### src/rtl/signal_shaper_pkg.sv
// signal_shaper_pkg: shared types and constants for the four-channel signal shaper.
package signal_shaper_pkg;

  localparam int unsigned N_CH = 4;

  typedef enum logic [1:0] {
    IDLE  = 2'd0,
    PULSE = 2'd1,
    DEAD  = 2'd2
  } ch_state_e;

  // Register offsets relative to BASE_ADDR
  localparam logic [7:0] OFF_ENABLE    = 8'd0;
  localparam logic [7:0] OFF_PULSE_LEN = 8'd1;
  localparam logic [7:0] OFF_DEAD_TIME = 8'd2;
  localparam logic [7:0] OFF_CLEAR     = 8'd3;
  localparam logic [7:0] OFF_LOSS      = 8'd4;
  localparam logic [7:0] N_LOSS_REGS   = 8'd8;

  // Register reset defaults
  localparam logic [3:0] ENABLE_RST    = 4'hF;
  localparam logic [7:0] PULSE_LEN_RST = 8'd2;
  localparam logic [7:0] DEAD_TIME_RST = 8'd4;

endpackage

### src/rtl/signal_shaper_ch.sv
// signal_shaper_ch: one channel -- synchroniser, rising-edge detect, IDLE/PULSE/DEAD
// shaping FSM with a down-counter, and an optional saturating lost-edge counter
// (built when SIGNAL_SHAPER_LOSS_CNT_EN is defined).
module signal_shaper_ch
  import signal_shaper_pkg::*;
#(
  parameter int unsigned W = 8
) (
  input  logic         clk,
  input  logic         res_n,
  input  logic         raw,
  input  logic         en,
  input  logic         clr,
  input  logic [W-1:0] pulse_len,
  input  logic [W-1:0] dead_time,
  output logic         pulse,
  output logic [15:0]  loss
);

  logic         sync1, sync2, sync3;
  logic         rise;
  ch_state_e    state_q, state_d;
  logic [W-1:0] cnt_q, cnt_d;
  logic         pulse_d;
  logic         reject;

  // Two-flop synchroniser followed by a history flop for edge detection
  always_ff @(posedge clk or negedge res_n) begin
    if (!res_n) begin
      sync1 <= 1'b0;
      sync2 <= 1'b0;
      sync3 <= 1'b0;
    end else begin
      sync1 <= raw;
      sync2 <= sync1;
      sync3 <= sync2;
    end
  end

  assign rise = sync2 & ~sync3;

  // State, down-counter and registered pulse output
  always_ff @(posedge clk or negedge res_n) begin
    if (!res_n) begin
      state_q <= IDLE;
      cnt_q   <= '0;
      pulse   <= 1'b0;
    end else begin
      state_q <= state_d;
      cnt_q   <= cnt_d;
      pulse   <= pulse_d;
    end
  end

  // Next-state: lengths are sampled only on state entry, so mid-state writes wait
  always_comb begin
    state_d = state_q;
    cnt_d   = cnt_q;
    if (!en) begin
      state_d = IDLE;
      cnt_d   = '0;
    end else begin
      unique case (state_q)
        IDLE: begin
          if (rise) begin
            state_d = PULSE;
            cnt_d   = (pulse_len == '0) ? W'(1) : pulse_len;
          end
        end
        PULSE: begin
          if (cnt_q <= W'(1)) begin
            if (dead_time == '0) begin
              state_d = IDLE;
              cnt_d   = '0;
            end else begin
              state_d = DEAD;
              cnt_d   = dead_time;
            end
          end else begin
            cnt_d = cnt_q - W'(1);
          end
        end
        DEAD: begin
          if (cnt_q <= W'(1)) begin
            state_d = IDLE;
            cnt_d   = '0;
          end else begin
            cnt_d = cnt_q - W'(1);
          end
        end
        default: begin
          state_d = IDLE;
          cnt_d   = '0;
        end
      endcase
    end
  end

  // Outputs: pulse follows PULSE one cycle later; busy-state edges are losses
  always_comb begin
    pulse_d = (state_q == PULSE) && en;
    reject  = rise && en && (state_q != IDLE);
  end

`ifdef SIGNAL_SHAPER_LOSS_CNT_EN
  // Saturating lost-edge counter; a clear in the same cycle as a loss wins
  always_ff @(posedge clk or negedge res_n) begin
    if (!res_n) begin
      loss <= '0;
    end else if (clr) begin
      loss <= '0;
    end else if (reject && (loss != 16'hFFFF)) begin
      loss <= loss + 16'd1;
    end
  end
`else
  assign loss = '0;
  logic unused_loss_inputs;
  assign unused_loss_inputs = &{1'b0, clr, reject};
`endif

endmodule

### src/rtl/signal_shaper.sv
// signal_shaper: four-channel input conditioner ahead of the pulse counter.
// Holds the register decode and read mux; per-channel shaping is in signal_shaper_ch.
// Define SIGNAL_SHAPER_LOSS_CNT_EN to build the lost-edge counters and clear register.
module signal_shaper
  import signal_shaper_pkg::*;
#(
  parameter int unsigned DATA_WIDTH = 8,
  parameter logic [7:0]  BASE_ADDR  = 8'h40
) (
  input  logic                  clk,
  input  logic                  res_n,
  input  logic [7:0]            addr,
  input  logic [DATA_WIDTH-1:0] data_in,
  input  logic                  we,
  output logic [DATA_WIDTH-1:0] data_out,
  input  logic [N_CH-1:0]       raw_in,
  output logic [N_CH-1:0]       pulse_out
);

  logic [N_CH-1:0]       enable;
  logic [DATA_WIDTH-1:0] pulse_len;
  logic [DATA_WIDTH-1:0] dead_time;
  logic [N_CH-1:0]       clr;
  logic [15:0]           loss [N_CH];
  logic [7:0]            off;
  logic [2:0]            lsel;
  logic                  rd_hit;
  logic [DATA_WIDTH-1:0] rd_data;

  assign off = addr - BASE_ADDR;

  // Configuration registers; loss and clear offsets are not stored here
  always_ff @(posedge clk or negedge res_n) begin
    if (!res_n) begin
      enable    <= ENABLE_RST;
      pulse_len <= DATA_WIDTH'(PULSE_LEN_RST);
      dead_time <= DATA_WIDTH'(DEAD_TIME_RST);
    end else if (we) begin
      case (off)
        OFF_ENABLE:    enable    <= data_in[N_CH-1:0];
        OFF_PULSE_LEN: pulse_len <= data_in;
        OFF_DEAD_TIME: dead_time <= data_in;
        default: ;
      endcase
    end
  end

  // Clear strobes act on the same edge as the write
  always_comb begin
    clr = '0;
    if (we && (off == OFF_CLEAR)) clr = data_in[N_CH-1:0];
  end

  // Read mux: loss registers are low byte then high byte, channel 0 first
  always_comb begin
    rd_hit  = 1'b1;
    rd_data = '0;
    lsel    = 3'(off - OFF_LOSS);
    if (off == OFF_ENABLE) begin
      rd_data = DATA_WIDTH'(enable);
    end else if (off == OFF_PULSE_LEN) begin
      rd_data = pulse_len;
    end else if (off == OFF_DEAD_TIME) begin
      rd_data = dead_time;
    end else if (off == OFF_CLEAR) begin
      rd_data = '0;
    end else if ((off >= OFF_LOSS) && (off < OFF_LOSS + N_LOSS_REGS)) begin
      rd_data = lsel[0] ? DATA_WIDTH'(loss[lsel[2:1]][15:8])
                        : DATA_WIDTH'(loss[lsel[2:1]][7:0]);
    end else begin
      rd_hit = 1'b0;
    end
  end

  // Registered read data; unmapped addresses hold the previous value
  always_ff @(posedge clk or negedge res_n) begin
    if (!res_n) begin
      data_out <= '0;
    end else if (rd_hit) begin
      data_out <= rd_data;
    end
  end

  for (genvar i = 0; i < N_CH; i++) begin : g_ch
    signal_shaper_ch #(
      .W (DATA_WIDTH)
    ) u_ch (
      .clk       (clk),
      .res_n     (res_n),
      .raw       (raw_in[i]),
      .en        (enable[i]),
      .clr       (clr[i]),
      .pulse_len (pulse_len),
      .dead_time (dead_time),
      .pulse     (pulse_out[i]),
      .loss      (loss[i])
    );
  end

endmodule

### config.mk
export PLATFORM = ihp-sg13g2
export DESIGN_NAME = signal_shaper
export DESIGN_NICKNAME = d
export VERILOG_FILES = /design/src/rtl/signal_shaper_pkg.sv /design/src/rtl/signal_shaper_ch.sv /design/src/rtl/signal_shaper.sv
export SDC_FILE = /design/constraint.sdc
export NUM_CORES = 1
export LEC_CHECK = 0
export BUFFER_PORTS_ARGS = -buffer_cell sg13g2_buf_2
export CAP_MARGIN = 20
export CELL_PAD_IN_SITES_DETAIL_PLACEMENT = 1
export CELL_PAD_IN_SITES_GLOBAL_PLACEMENT = 1
export CORE_ASPECT_RATIO = 2
export CORE_MARGIN = 24
export CORE_UTILIZATION = 44
export DETAILED_ROUTE_END_ITERATION = 7
export PLACE_DENSITY_LB_ADDON = 0.1
export SLEW_MARGIN = 20
export SYNTH_ARGS = -nofsm -noshare
export SYNTH_HDL_FRONTEND = slang
export SYNTH_SLANG_ARGS = --single-unit
### constraint.sdc
create_clock -name clk -period 1.04 [get_ports clk]
set_input_delay 0.052 -clock clk [delete_from_list [all_inputs] [get_ports clk]]
set_output_delay 0.052 -clock clk [all_outputs]
set_load 0.02 [all_outputs]
==> results of run 1 <==
[layout by cell type, fill, tap and decap left out, types with 4 or more instances in the layout]
cell	count
a21o_1	14
a21oi_1	31
a21oi_2	5
a221oi_1	8
a22oi_1	38
and2_1	18
and2_2	5
buf_1	126
buf_16	16
buf_2	60
buf_4	4
buf_8	17
dfrbpq_1	68
dfrbpq_2	16
dlygate4sd3_1	13
inv_1	36
mux2_1	21
nand2_1	35
nand2_2	5
nand2b_1	23
nand2b_2	4
nand3_1	21
nand4_1	7
nor2_1	33
nor2_2	6
nor2b_1	13
nor2b_2	4
nor3_1	9
nor3_2	10
nor4_2	9
o21ai_1	58
or2_1	10
or3_1	4
[logic make-up after synthesis]
family	count (synthesis)	share of synthesized area
AO/OA/AOI/OAI	154	0.1748
multiplexers	21	0.04272
buffers and inverters	80	0.07385
flip-flops	84	0.4614
XOR/XNOR	6	0.009766
AND/OR/NAND/NOR	226	0.2374
[synthesized netlist by cell type (21+ instances only)]
library cell / instances / share of area
and2_1: 22 / 0.022
nand2b_1: 26 / 0.026
a22oi_1: 38 / 0.046
nor2_1: 37 / 0.030
a21oi_1: 36 / 0.037
o21ai_1: 58 / 0.059
inv_1: 26 / 0.016
nand3_1: 21 / 0.021
dfrbpq_1: 84 / 0.46
mux2_1: 21 / 0.043
nand2_1: 38 / 0.031
buf_1: 32 / 0.026
[through the flow]
| step | total power (W) | cells | TNS (ps) | utilization | area [um^2] |
|---|---|---|---|---|---|
| 2_1_floorplan | 0.009092 | 571 | -8.625 | - | 8920 |
| 3_3_place_gp | 0.01058 | 688 | -278.3 | 0.5001 | 9861 |
| 3_5_place_dp | 0.01073 | 689 | -538.7 | 0.5005 | 9869 |
| 4_1_cts | 0.01470 | 747 | -363.7 | 0.5653 | 11150 |
| 5_1_grt | 0.01604 | 765 | -2251 | 0.5836 | 11510 |
| 6_report | 0.01532 | 765 | -536.6 | 0.5836 | 11510 |
[what timing repair did]
item,in CTS,in global routing
pin swaps,33,41
gates resized for setup,20,48
hold buffers,12,1
setup buffers,18,20
endpoints found under the hold margin,24,4
endpoints found under the setup margin,24,40
[cell type report]
class	count	area share
multi-input combinational	407	0.3735
sequential	84	0.3601
timing repair buffer	219	0.1830
clock buffer	17	0.06511
inverter	26	0.01261
clock inverter	12	0.005676
[path summary, 6_finish.rpt]
check	slack, ps	endpoint	depth (start not counted)	startpoint
min	80	data_out[2]$_DFFE_PN0P_	5	addr[5]
min reg2reg	190	g_ch[3].u_ch.sync2$_DFF_PN0_	0	g_ch[3].u_ch.sync1$_DFF_PN0_
max	-110	g_ch[1].u_ch.cnt_q[1]$_DFFE_PN0P_	5	g_ch[1].u_ch.cnt_q[7]$_DFFE_PN0P_
min in group asynchronous	380	g_ch[0].u_ch.pulse$_DFF_PN0_	2	res_n
max in group asynchronous	150	dead_time[0]$_DFFE_PN0P_	5	res_n
max reg2reg	-110	g_ch[1].u_ch.cnt_q[1]$_DFFE_PN0P_	5	g_ch[1].u_ch.cnt_q[7]$_DFFE_PN0P_
[worst reg2reg max path, stage by stage, from the launching register on]
cell and delay [ps]:
dfrbpq_1 180, nor4_2 240, a21oi_1 210, a221oi_1 230, a21o_1 130, a21oi_2 50
[power by group]
| group | total, W | switching (W) | internal [W] |
|---|---|---|---|
| sequential | 0.00584 | 0.000394 | 0.00545 |
| combinational | 0.00603 | 0.00326 | 0.00277 |
| clock | 0.00345 | 0.00111 | 0.00234 |
[sequential cells by signal (all words and copies together) (netlist names)]
signal and count:
g_ch.u_ch.sync1 4, g_ch.u_ch.state_q 8, g_ch.u_ch.pulse 4, pulse_len 8
g_ch.u_ch.sync2 4, data_out 8, dead_time 8, g_ch.u_ch.sync3 4
g_ch.u_ch.cnt_q 32, enable 4
[routing by layer]
metal	up-vias	routed length, um	GRT usage	share of wire
Metal4	2	1773	0.007163	0.075
Metal1	2440	-	-	-
Metal2	2371	13760	0.2512	0.58
Metal5	-	2	0	0.000085
Metal3	226	8057	0.1067	0.34
==> metrics.md, run 1 <==
| Metric | Value |
|---|---|
| Initial DRC count | roughly 360 |
| Die extent in x | 148.7 um |
| Vias | 5039 |
| Vias in the first global route | 4887 |
| TritonCTS Sinks | 84 |
| Antenna violations before repair | 0 |
| Crit path kind | flop to flop |
| Final Net Count | 778 |
| CP Launch Type | flop |
| Total CTS buffers | 17 |
| Yosys warning total | 1 |
| Post-Syn Area | 8920 um^2 |
| Pwr dens | 1331 nW/um^2 |
| Crit end category | flop |
| Seq/Total Area, Yosys | 0.4614 |
| Outcome | complete, but fails checks |
| Routability cong. | about 0.54 |
| Starting Density | 0.4523 |
| Final setup fails | 14 |
| Most used flip-flop cell after synthesis | dfrbpq_1 |
| First-pass GRT wire length | 35390 um |
| Maximum clock rate | between 0.8 and 0.9 GHz |
| Post-Syn Nets | 594 |
| Yosys reg bits | 84 |
| Core Rows | 52 |
| Drt drc | 0 |
| GRT Total Usage | 0.08697 |
| Via/cell ratio | about 6.6 |
| Max transition margin | 0.8939 |
| I/O Pins | 35 |
| RSZ-0062 raised after global routing | yes |
| Worst EP arrival | 1330 ps |
| Die area | 37070 um^2 |
| Worst Clk Skew | 14.29 ps |
| Worst Path Required | 1220 ps |
| Slew @ Worst Pin | ~270 ps |
| Crit-path slowest cell | nor4_2 |
| Cell Chain, Critical Path | nor4_2, a21oi_1, a221oi_1, a21o_1, a21oi_2 |
| Hold Violations, Final | 0 |
| Drt total wl | 23590 um |
| Fraction of layout cells with a size suffix above 1 | 0.2131 |
| Wire per inst | 30.84 um |
| Reg clk slew, reported paths | around 30 ps |
| Area of the multi-input gates | roughly 4300 um^2 |
| Final cycle utilization of the critical path | 1.107 |
| CP max stage delay | about 240 ps |
| Area growth from synthesis to layout | 29.03% |
| PortBufs | 34 |
| Register area | 4144 um^2 |
| Max-fanout violation count | 1 |
| MaxCap Viol Count | 0 |
| Longest Clk Path Bufs | 2 |
| Core area | 19720 um^2 |
| Fin worst setup slack | -111.3 ps |
| Synth cell types | 35 |
| Worst hold path type | input port to flop |
| CP delay by family, top | compound AO/OA/AOI/OAI gates |
| Buffers plus inverters on the worst setup path | 0 |
| Pins Over Slew Limit | 0 |
| VDD IR-drop max | 13470 uV |
| Crit path time final | about 1200 ps |
| Chip height | around 250 um |
| Failing checks | max-fanout violations, negative setup slack |
| Final HPWL DP | 17590 um |
| TritonCTS clock tree | built |
| Worst skew pair latency | 300 ps |
| Total leakage power | ~510 nW |
| Clock root buffer | buf_8 |
| Placement Setup Slack | -75.07 ps |
| GRT Residual Overflow | 0 |
| N_diodes | 0 |
| Cells after synthesis | 571 |
| Min Hold Slack | 78.94 ps |
| Fillers | 1347 |
| Antenna Nets Post-Route | 0 |
| Pin count of the biggest net entering global routing | 17 |
| Drt pass-1 iters | 4 |
| Tap Cells | 0 |
| CP Max Fanout | 4 |
| CTS H-Tree Depth | 4 |
| Avg Inst Size Synth | about 16 um^2 |
No activity file was read; power rests on OpenSTA's default activity.
==> inputs of run 2 (changes only) <==
--- a/config.mk
+++ b/config.mk
@@ -10,7 +10,7 @@
 export CELL_PAD_IN_SITES_DETAIL_PLACEMENT = 1
 export CELL_PAD_IN_SITES_GLOBAL_PLACEMENT = 1
 export CORE_ASPECT_RATIO = 2
-export CORE_MARGIN = 24
+export CORE_MARGIN = 22
 export CORE_UTILIZATION = 44
 export DETAILED_ROUTE_END_ITERATION = 7
 export PLACE_DENSITY_LB_ADDON = 0.1
==> run 2 against run 1 <==
The flow still finishes with violations (max-fanout violations, negative setup slack). Core utilization down 1.1 points. Cell area unchanged. Sequential share of layout area about the same. Flip-flop and latch count unchanged. Clock power about the same. Clock-buffer cell count unchanged. Register-to-register slack better by 50 ps. Non-clock buffer count up 10. Via count up 1.8%. Critical path depth up 1. Total power up 0.45%. Worst setup slack better by 46 ps. Critical endpoint is now g_ch[3].u_ch.cnt_q[3]$_DFFE_PN0P_.
==> metrics.md, run 2 (same netlist as run 1, synthesis figures left out) <==
| Metric | Value |
|---|---|
| Initial DRC count | about 330 |
| Die extent in x | 144.7 um |
| Worst Clk Skew | 9.099 ps |
| Longest Clk Path Bufs | 2 |
| Crit path time final | around 1100 ps |
| Drt drc | 0 |
| Buffers plus inverters on the worst setup path | 1 |
| Crit path kind | flop to flop |
| Chip height | 245.4 um |
| Via/cell ratio | 6.619 |
| CP max stage delay | 230 ps |
| Pwr dens | ~1300 nW/um^2 |
| Reg-to-reg endpoint | g_ch[3].u_ch.cnt_q[3]$_DFFE_PN0P_ |
| CP Max Fanout | 8 |
| Die area | around 35000 um^2 |
| Hold Violations, Final | 0 |
| Wire per inst | 31.88 um |
| GRT Residual Overflow | 0 |
| Fin worst setup slack | -65.48 ps |
| TritonCTS Sinks | 84 |
| Failing checks | max-fanout violations, negative setup slack |
| Internal reg-to-reg setup slack | -70 ps |
| Core Rows | 53 |
| Drt total wl | 24710 um |
| I/O Pins | 35 |
| Max transition margin | 0.8870 |
| Most common cell after layout, fill and taps aside | buf_1 |
| Vias in the first global route | 5007 |
| First-pass GRT wire length | approximately 37000 um |
| Final Cell Area | 11510 um^2 |
| Most frequent cells in the layout | buf_1 (129), buf_2 (72), dfrbpq_1 (65) |
| Cell Chain, Critical Path | nor4_2, and2_2, buf_8, nand3_1, a21o_1, a22oi_1 |
| N_diodes | 0 |
| Reg clk slew, reported paths | 30 ps |
| Final Net Count | 788 |
| Outcome | complete, but fails checks |
| Crit end category | flop |
| CP delay by family, top | simple AND/OR/NAND/NOR gates |
| Pins Over Slew Limit | 0 |
| Placement Setup Slack | -99.04 ps |
| Number of stages on the worst hold path | 4 |
| CTS H-Tree Depth | 4 |
| GRT Total Usage | 0.09457 |
| Crit. path cell count | 6 |
| Routability cong. | 0.5219 |
| RSZ-0062 raised after global routing | yes |
| Worst Path Required | 1210 ps |
| PortBufs | 34 |
| VDD IR-drop max | between 10000 and 15000 uV |
| Maximum clock rate | 0.9046 GHz |
| Starting Density | 0.4438 |
| TritonCTS clock tree | built |
| Max reg flops | 32 |
| Pin count of the biggest net entering global routing | 17 |
| Worst EP arrival | 1280 ps |
| Reg with most FFs | g_ch.u_ch.cnt_q |
| Hold_sp | addr[1] |
| Slew @ Worst Pin | 283.4 ps |
| Crit-path slowest cell | nor4_2 |
| Final HPWL DP | 18700 um |
| WHS Endpoint | data_out[2]$_DFFE_PN0P_ |
| Antenna Nets Post-Route | 0 |
| Antenna violations before repair | 0 |
| Drt pass-1 iters | 5 |
| Fraction of layout cells with a size suffix above 1 | 0.2245 |
| Origin of the critical flop-to-flop path | g_ch[3].u_ch.cnt_q[6]$_DFFE_PN0P_ |
| Worst skew pair latency | 300 ps |
| MaxCap Viol Count | 0 |
| Max-fanout violation count | 1 |
| Crit. Startpoint | g_ch[3].u_ch.cnt_q[6]$_DFFE_PN0P_ |
| Final setup fails | 19 |
| Worst Reg-to-Reg Cells | 6 |
| Total CTS buffers | 17 |
| Tap Cells | 0 |
| Vias | roughly 5100 |
| Area growth from synthesis to layout | 29.03% |
| Worst hold path type | input port to flop |
| CP Launch Type | flop |
| Total leakage power | 536.3 nW |
| Clock root buffer | buf_8 |
| Dpl cell area | 9881 um^2 |
| Final cycle utilization of the critical path | 1.063 |
| Core area | approximately 20000 um^2 |
-- run 2: worst max path at each step --
stage | to
after floorplan | g_ch[3].u_ch.cnt_q[3]$_DFFE_PN0P_
after global placement | g_ch[1].u_ch.cnt_q[4]$_DFFE_PN0P_
after detailed placement | g_ch[2].u_ch.cnt_q[6]$_DFFE_PN0P_
after CTS | g_ch[0].u_ch.cnt_q[3]$_DFFE_PN0P_
after global routing | g_ch[3].u_ch.state_q[1]$_DFFE_PN0P_
final | g_ch[3].u_ch.cnt_q[3]$_DFFE_PN0P_
-- run 2: stage by stage --
step / util / TNS [ps] / total power (W) / hold WS [ps] / instances
detailed placement: 0.4916 / -1013 / 0.01090 / 143.5 / 697
global placement: 0.4916 / -207.3 / 0.01071 / 143.7 / 697
CTS: 0.5549 / -233.2 / 0.01472 / 0.8930 / 757
floorplan: - / -8.625 / 0.009092 / 84.23 / 571
global route: 0.5726 / -2577 / 0.01616 / 88.08 / 775
finish: 0.5726 / -570.4 / 0.01539 / 87.01 / 775
-- run 2: timing repair --
item | in CTS | in global routing
setup endpoints to repair | 32 | 40
pin swaps | 26 | 40
hold buffers | 12 | 1
gates resized for setup | 28 | 53
hold endpoints to repair | 24 | 1
setup buffers | 20 | 17
-- run 2: routing by layer --
metal | up-vias | global-route usage | routed length (um)
Metal5 | - | 0 | 4
Metal4 | 2 | 0.01422 | 2371
Metal3 | 237 | 0.1047 | 7901
Metal2 | 2422 | 0.2843 | 14430
Metal1 | 2469 | - | -
-- run 2: power breakdown --
group          internal (W)  total [W]  switching, W
Clock               0.00234    0.00348       0.00114
Sequential          0.00545    0.00587      0.000414
Combinational       0.00277    0.00604       0.00328
-- run 2: final cells by class --
cell class / count / area, um^2
Fill cell: 1371 / 8589
Multi-Input combinational cell: 407 / 4300
Sequential cell: 84 / 4150
Timing Repair Buffer: 229 / 2101
Clock buffer: 17 / 749.3
Inverter: 26 / 143.3
Clock inverter: 12 / 65.32
-- run 2: worst register-to-register path: cells and delay by family (launching register included) --
family,cells,stage delay (ps)
compound gates,2,200
simple gates,3,500
buf+inv,1,90
flops,1,190
==> inputs of run 3 (changes only) <==
--- a/config.mk
+++ b/config.mk
@@ -13,7 +13,7 @@
 export CORE_MARGIN = 22
 export CORE_UTILIZATION = 44
 export DETAILED_ROUTE_END_ITERATION = 7
-export PLACE_DENSITY_LB_ADDON = 0.1
+export PLACE_DENSITY = 0.87
 export SLEW_MARGIN = 20
 export SYNTH_ARGS = -nofsm -noshare
 export SYNTH_HDL_FRONTEND = slang
==> run 3 against run 2 <==
The flow still finishes with violations (max-fanout violations, negative setup slack). Via count up 14%. Sequential share of layout area down 0.38 points. Global-route usage up 1.5 points. Sequential power up 0.7%. Clock skew down 2.1 ps. Cell area up 1.3%. Core utilization up 0.73 points. Hold slack worse by 0.75 ps. Critical path type unchanged. Worst setup slack worse by 88 ps. Die area unchanged. Register-to-register slack worse by 90 ps. Largest cell class unchanged.
==> metrics.md, run 3 (same netlist as run 1, synthesis figures left out) <==
| Metric | Value |
|---|---|
| Core area | 20100 um^2 |
| Total leakage power | 519.7 nW |
| Die extent in x | ~140 um |
| Chip height | 245.4 um |
| Tap Cells | 0 |
| Crit. Startpoint | g_ch[0].u_ch.cnt_q[1]$_DFFE_PN0P_ |
| Worst skew pair latency | 300 ps |
| Antenna violations before repair | 0 |
| Routability cong. | slightly above 0.5 |
| Reg with most FFs | g_ch.u_ch.cnt_q |
| CTS H-Tree Depth | 4 |
| Via/cell ratio | between 7 and 8 |
| I/O Pins | 35 |
| Critical path endpoint | g_ch[0].u_ch.cnt_q[1]$_DFFE_PN0P_ |
| Wire per inst | 40.26 um |
| Total CTS buffers | 17 |
| Final HPWL DP | 18640 um |
| Worst hold path type | input port to flop |
| Crit path kind | flop to flop |
| Initial DRC count | 684 |
| Outcome | complete, but fails checks |
| Crit path time final | 1193 ps |
| Fraction of layout cells with a size suffix above 1 | 0.2445 |
| Final cycle utilization of the critical path | 1.147 |
| Max transition margin | 0.8737 |
| Final setup fails | 38 |
| Internal reg-to-reg setup slack | -150 ps |
| First-pass GRT wire length | 42430 um |
| Worst EP arrival | 1370 ps |
| Min Hold Slack | 86.26 ps |
| Origin of the critical flop-to-flop path | g_ch[0].u_ch.cnt_q[1]$_DFFE_PN0P_ |
| Max-fanout violation count | 1 |
| Pins Over Slew Limit | 0 |
| Pwr dens | 1415 nW/um^2 |
| Pin count of the biggest net entering global routing | 17 |
| Reg-to-reg endpoint | g_ch[0].u_ch.cnt_q[1]$_DFFE_PN0P_ |
| GRT Residual Overflow | 0 |
| Longest Clk Path Bufs | 2 |
| N_diodes | 0 |
| Area growth from synthesis to layout | 30.68% |
| RSZ-0062 raised after global routing | yes |
| Final Cell Area | 11660 um^2 |
| Reg clk slew, reported paths | 30 ps |
| Vias in the first global route | 5434 |
| Drt total wl | 30960 um |
| TritonCTS clock tree | built |
| CP Max Fanout | 7 |
| Most common cell after layout, fill and taps aside | buf_1 |
| Maximum clock rate | 0.8382 GHz |
| Dpl cell area | 9827 um^2 |
| Drt drc | 0 |
| Slew @ Worst Pin | 316.7 ps |
| Worst Clk Skew | 6.953 ps |
| Clock root buffer | buf_8 |
| GRT Total Usage | 0.1094 |
| CP Launch Type | flop |
| Hold Violations, Final | 0 |
| Sum Neg Setup Slack | -2738 ps |
| Fillers | 1365 |
| Util after Layout | 0.5799 |
| Starting Density | 0.4438 |
| Failing checks | max-fanout violations, negative setup slack |
| Worst Path Required | 1210 ps |
| Die area | 35500 um^2 |
| Crit end category | flop |
| Worst Reg-to-Reg Cells | 7 |
| Vias | a little under 6000 |
| MaxCap Viol Count | 0 |
| Fin worst setup slack | -153.1 ps |
| Core Rows | 53 |
| Final Net Count | 782 |
| PortBufs | 34 |
| Antenna Nets Post-Route | 0 |
| Drt pass-1 iters | 5 |
| Placed Instances | 684 |
| Most frequent cells in the layout | buf_1 (119), buf_2 (68), dfrbpq_1 (60) |
| VDD IR-drop max | 10560 uV |
| Non-filler instance count after layout | 769 |
| Max reg flops | 32 |
| TritonCTS Sinks | 84 |
==> run 3: cell types whose count changed in the layout (fill, tap and decap cells not counted), moves of 4 or more <==
cell      before  now
buf_1        129  119
buf_2         72   68
buf_8         10   20
dfrbpq_1      65   60
dfrbpq_2      19   24
==> run 3: repair_timing <==
action,CTS,global route
endpoints found under the hold margin,23,0
pin swaps,44,62
gates resized for setup,45,61
endpoints found under the setup margin,35,39
hold buffers,13,0
setup buffers,22,22
==> run 3: layout make-up <==
cell class / count / area [um^2] / share of cell area
Multi-Input combinational cell: 407 / 4340 / 0.3724
Sequential cell: 84 / 4159 / 0.3568
Timing Repair Buffer: 223 / 2199 / 0.1887
Clock buffer: 17 / 749.3 / 0.06429
Inverter: 26 / 143.3 / 0.01230
Clock inverter: 12 / 65.32 / 0.005604
==> run 3: power by group <==
group / switching [W] / internal [W]
Sequential: 0.000444 / 0.00547
Combinational: 0.00398 / 0.00307
Clock: 0.00119 / 0.00234
==> run 3: worst min-delay path by stage <==
stage | start | slack (ps) | depth (start not counted) | endpoint
global placement | raw_in[0] | 140 | 1 | g_ch[0].u_ch.sync1$_DFF_PN0_
CTS | addr[1] | 70 | 4 | data_out[2]$_DFFE_PN0P_
finish | addr[1] | 90 | 4 | data_out[2]$_DFFE_PN0P_
floorplan | raw_in[0] | 80 | 0 | g_ch[0].u_ch.sync1$_DFF_PN0_
detailed placement | raw_in[1] | 140 | 1 | g_ch[1].u_ch.sync1$_DFF_PN0_
global route | we | 90 | 3 | dead_time[0]$_DFFE_PN0P_
==> run 3: metrics by stage <==
stage | setup slack, ps | total power (W)
2_1_floorplan | -4.336 | 0.009092
3_3_place_gp | -8.562 | 0.01061
3_5_place_dp | -112.7 | 0.01100
4_1_cts | -76.30 | 0.01512
5_1_grt | -203.2 | 0.01709
6_report | -153.1 | 0.01650
==> run 3: per-layer routing <==
layer | vias up | GRT usage | routed length (um)
Metal1 | 2461 | - | -
Metal2 | 2823 | 0.3124 | 15880
Metal3 | 578 | 0.1107 | 9170
Metal4 | 7 | 0.04668 | 5865
Metal5 | - | 0 | 43
==> run 3: critical path, stage by stage, from the launching register on <==
cell	delay [ps]
dfrbpq_2	190
buf_2	80
nor3_2	170
a221oi_1	140
buf_2	150
a21o_1	140
a22oi_1	120
o21ai_1	80
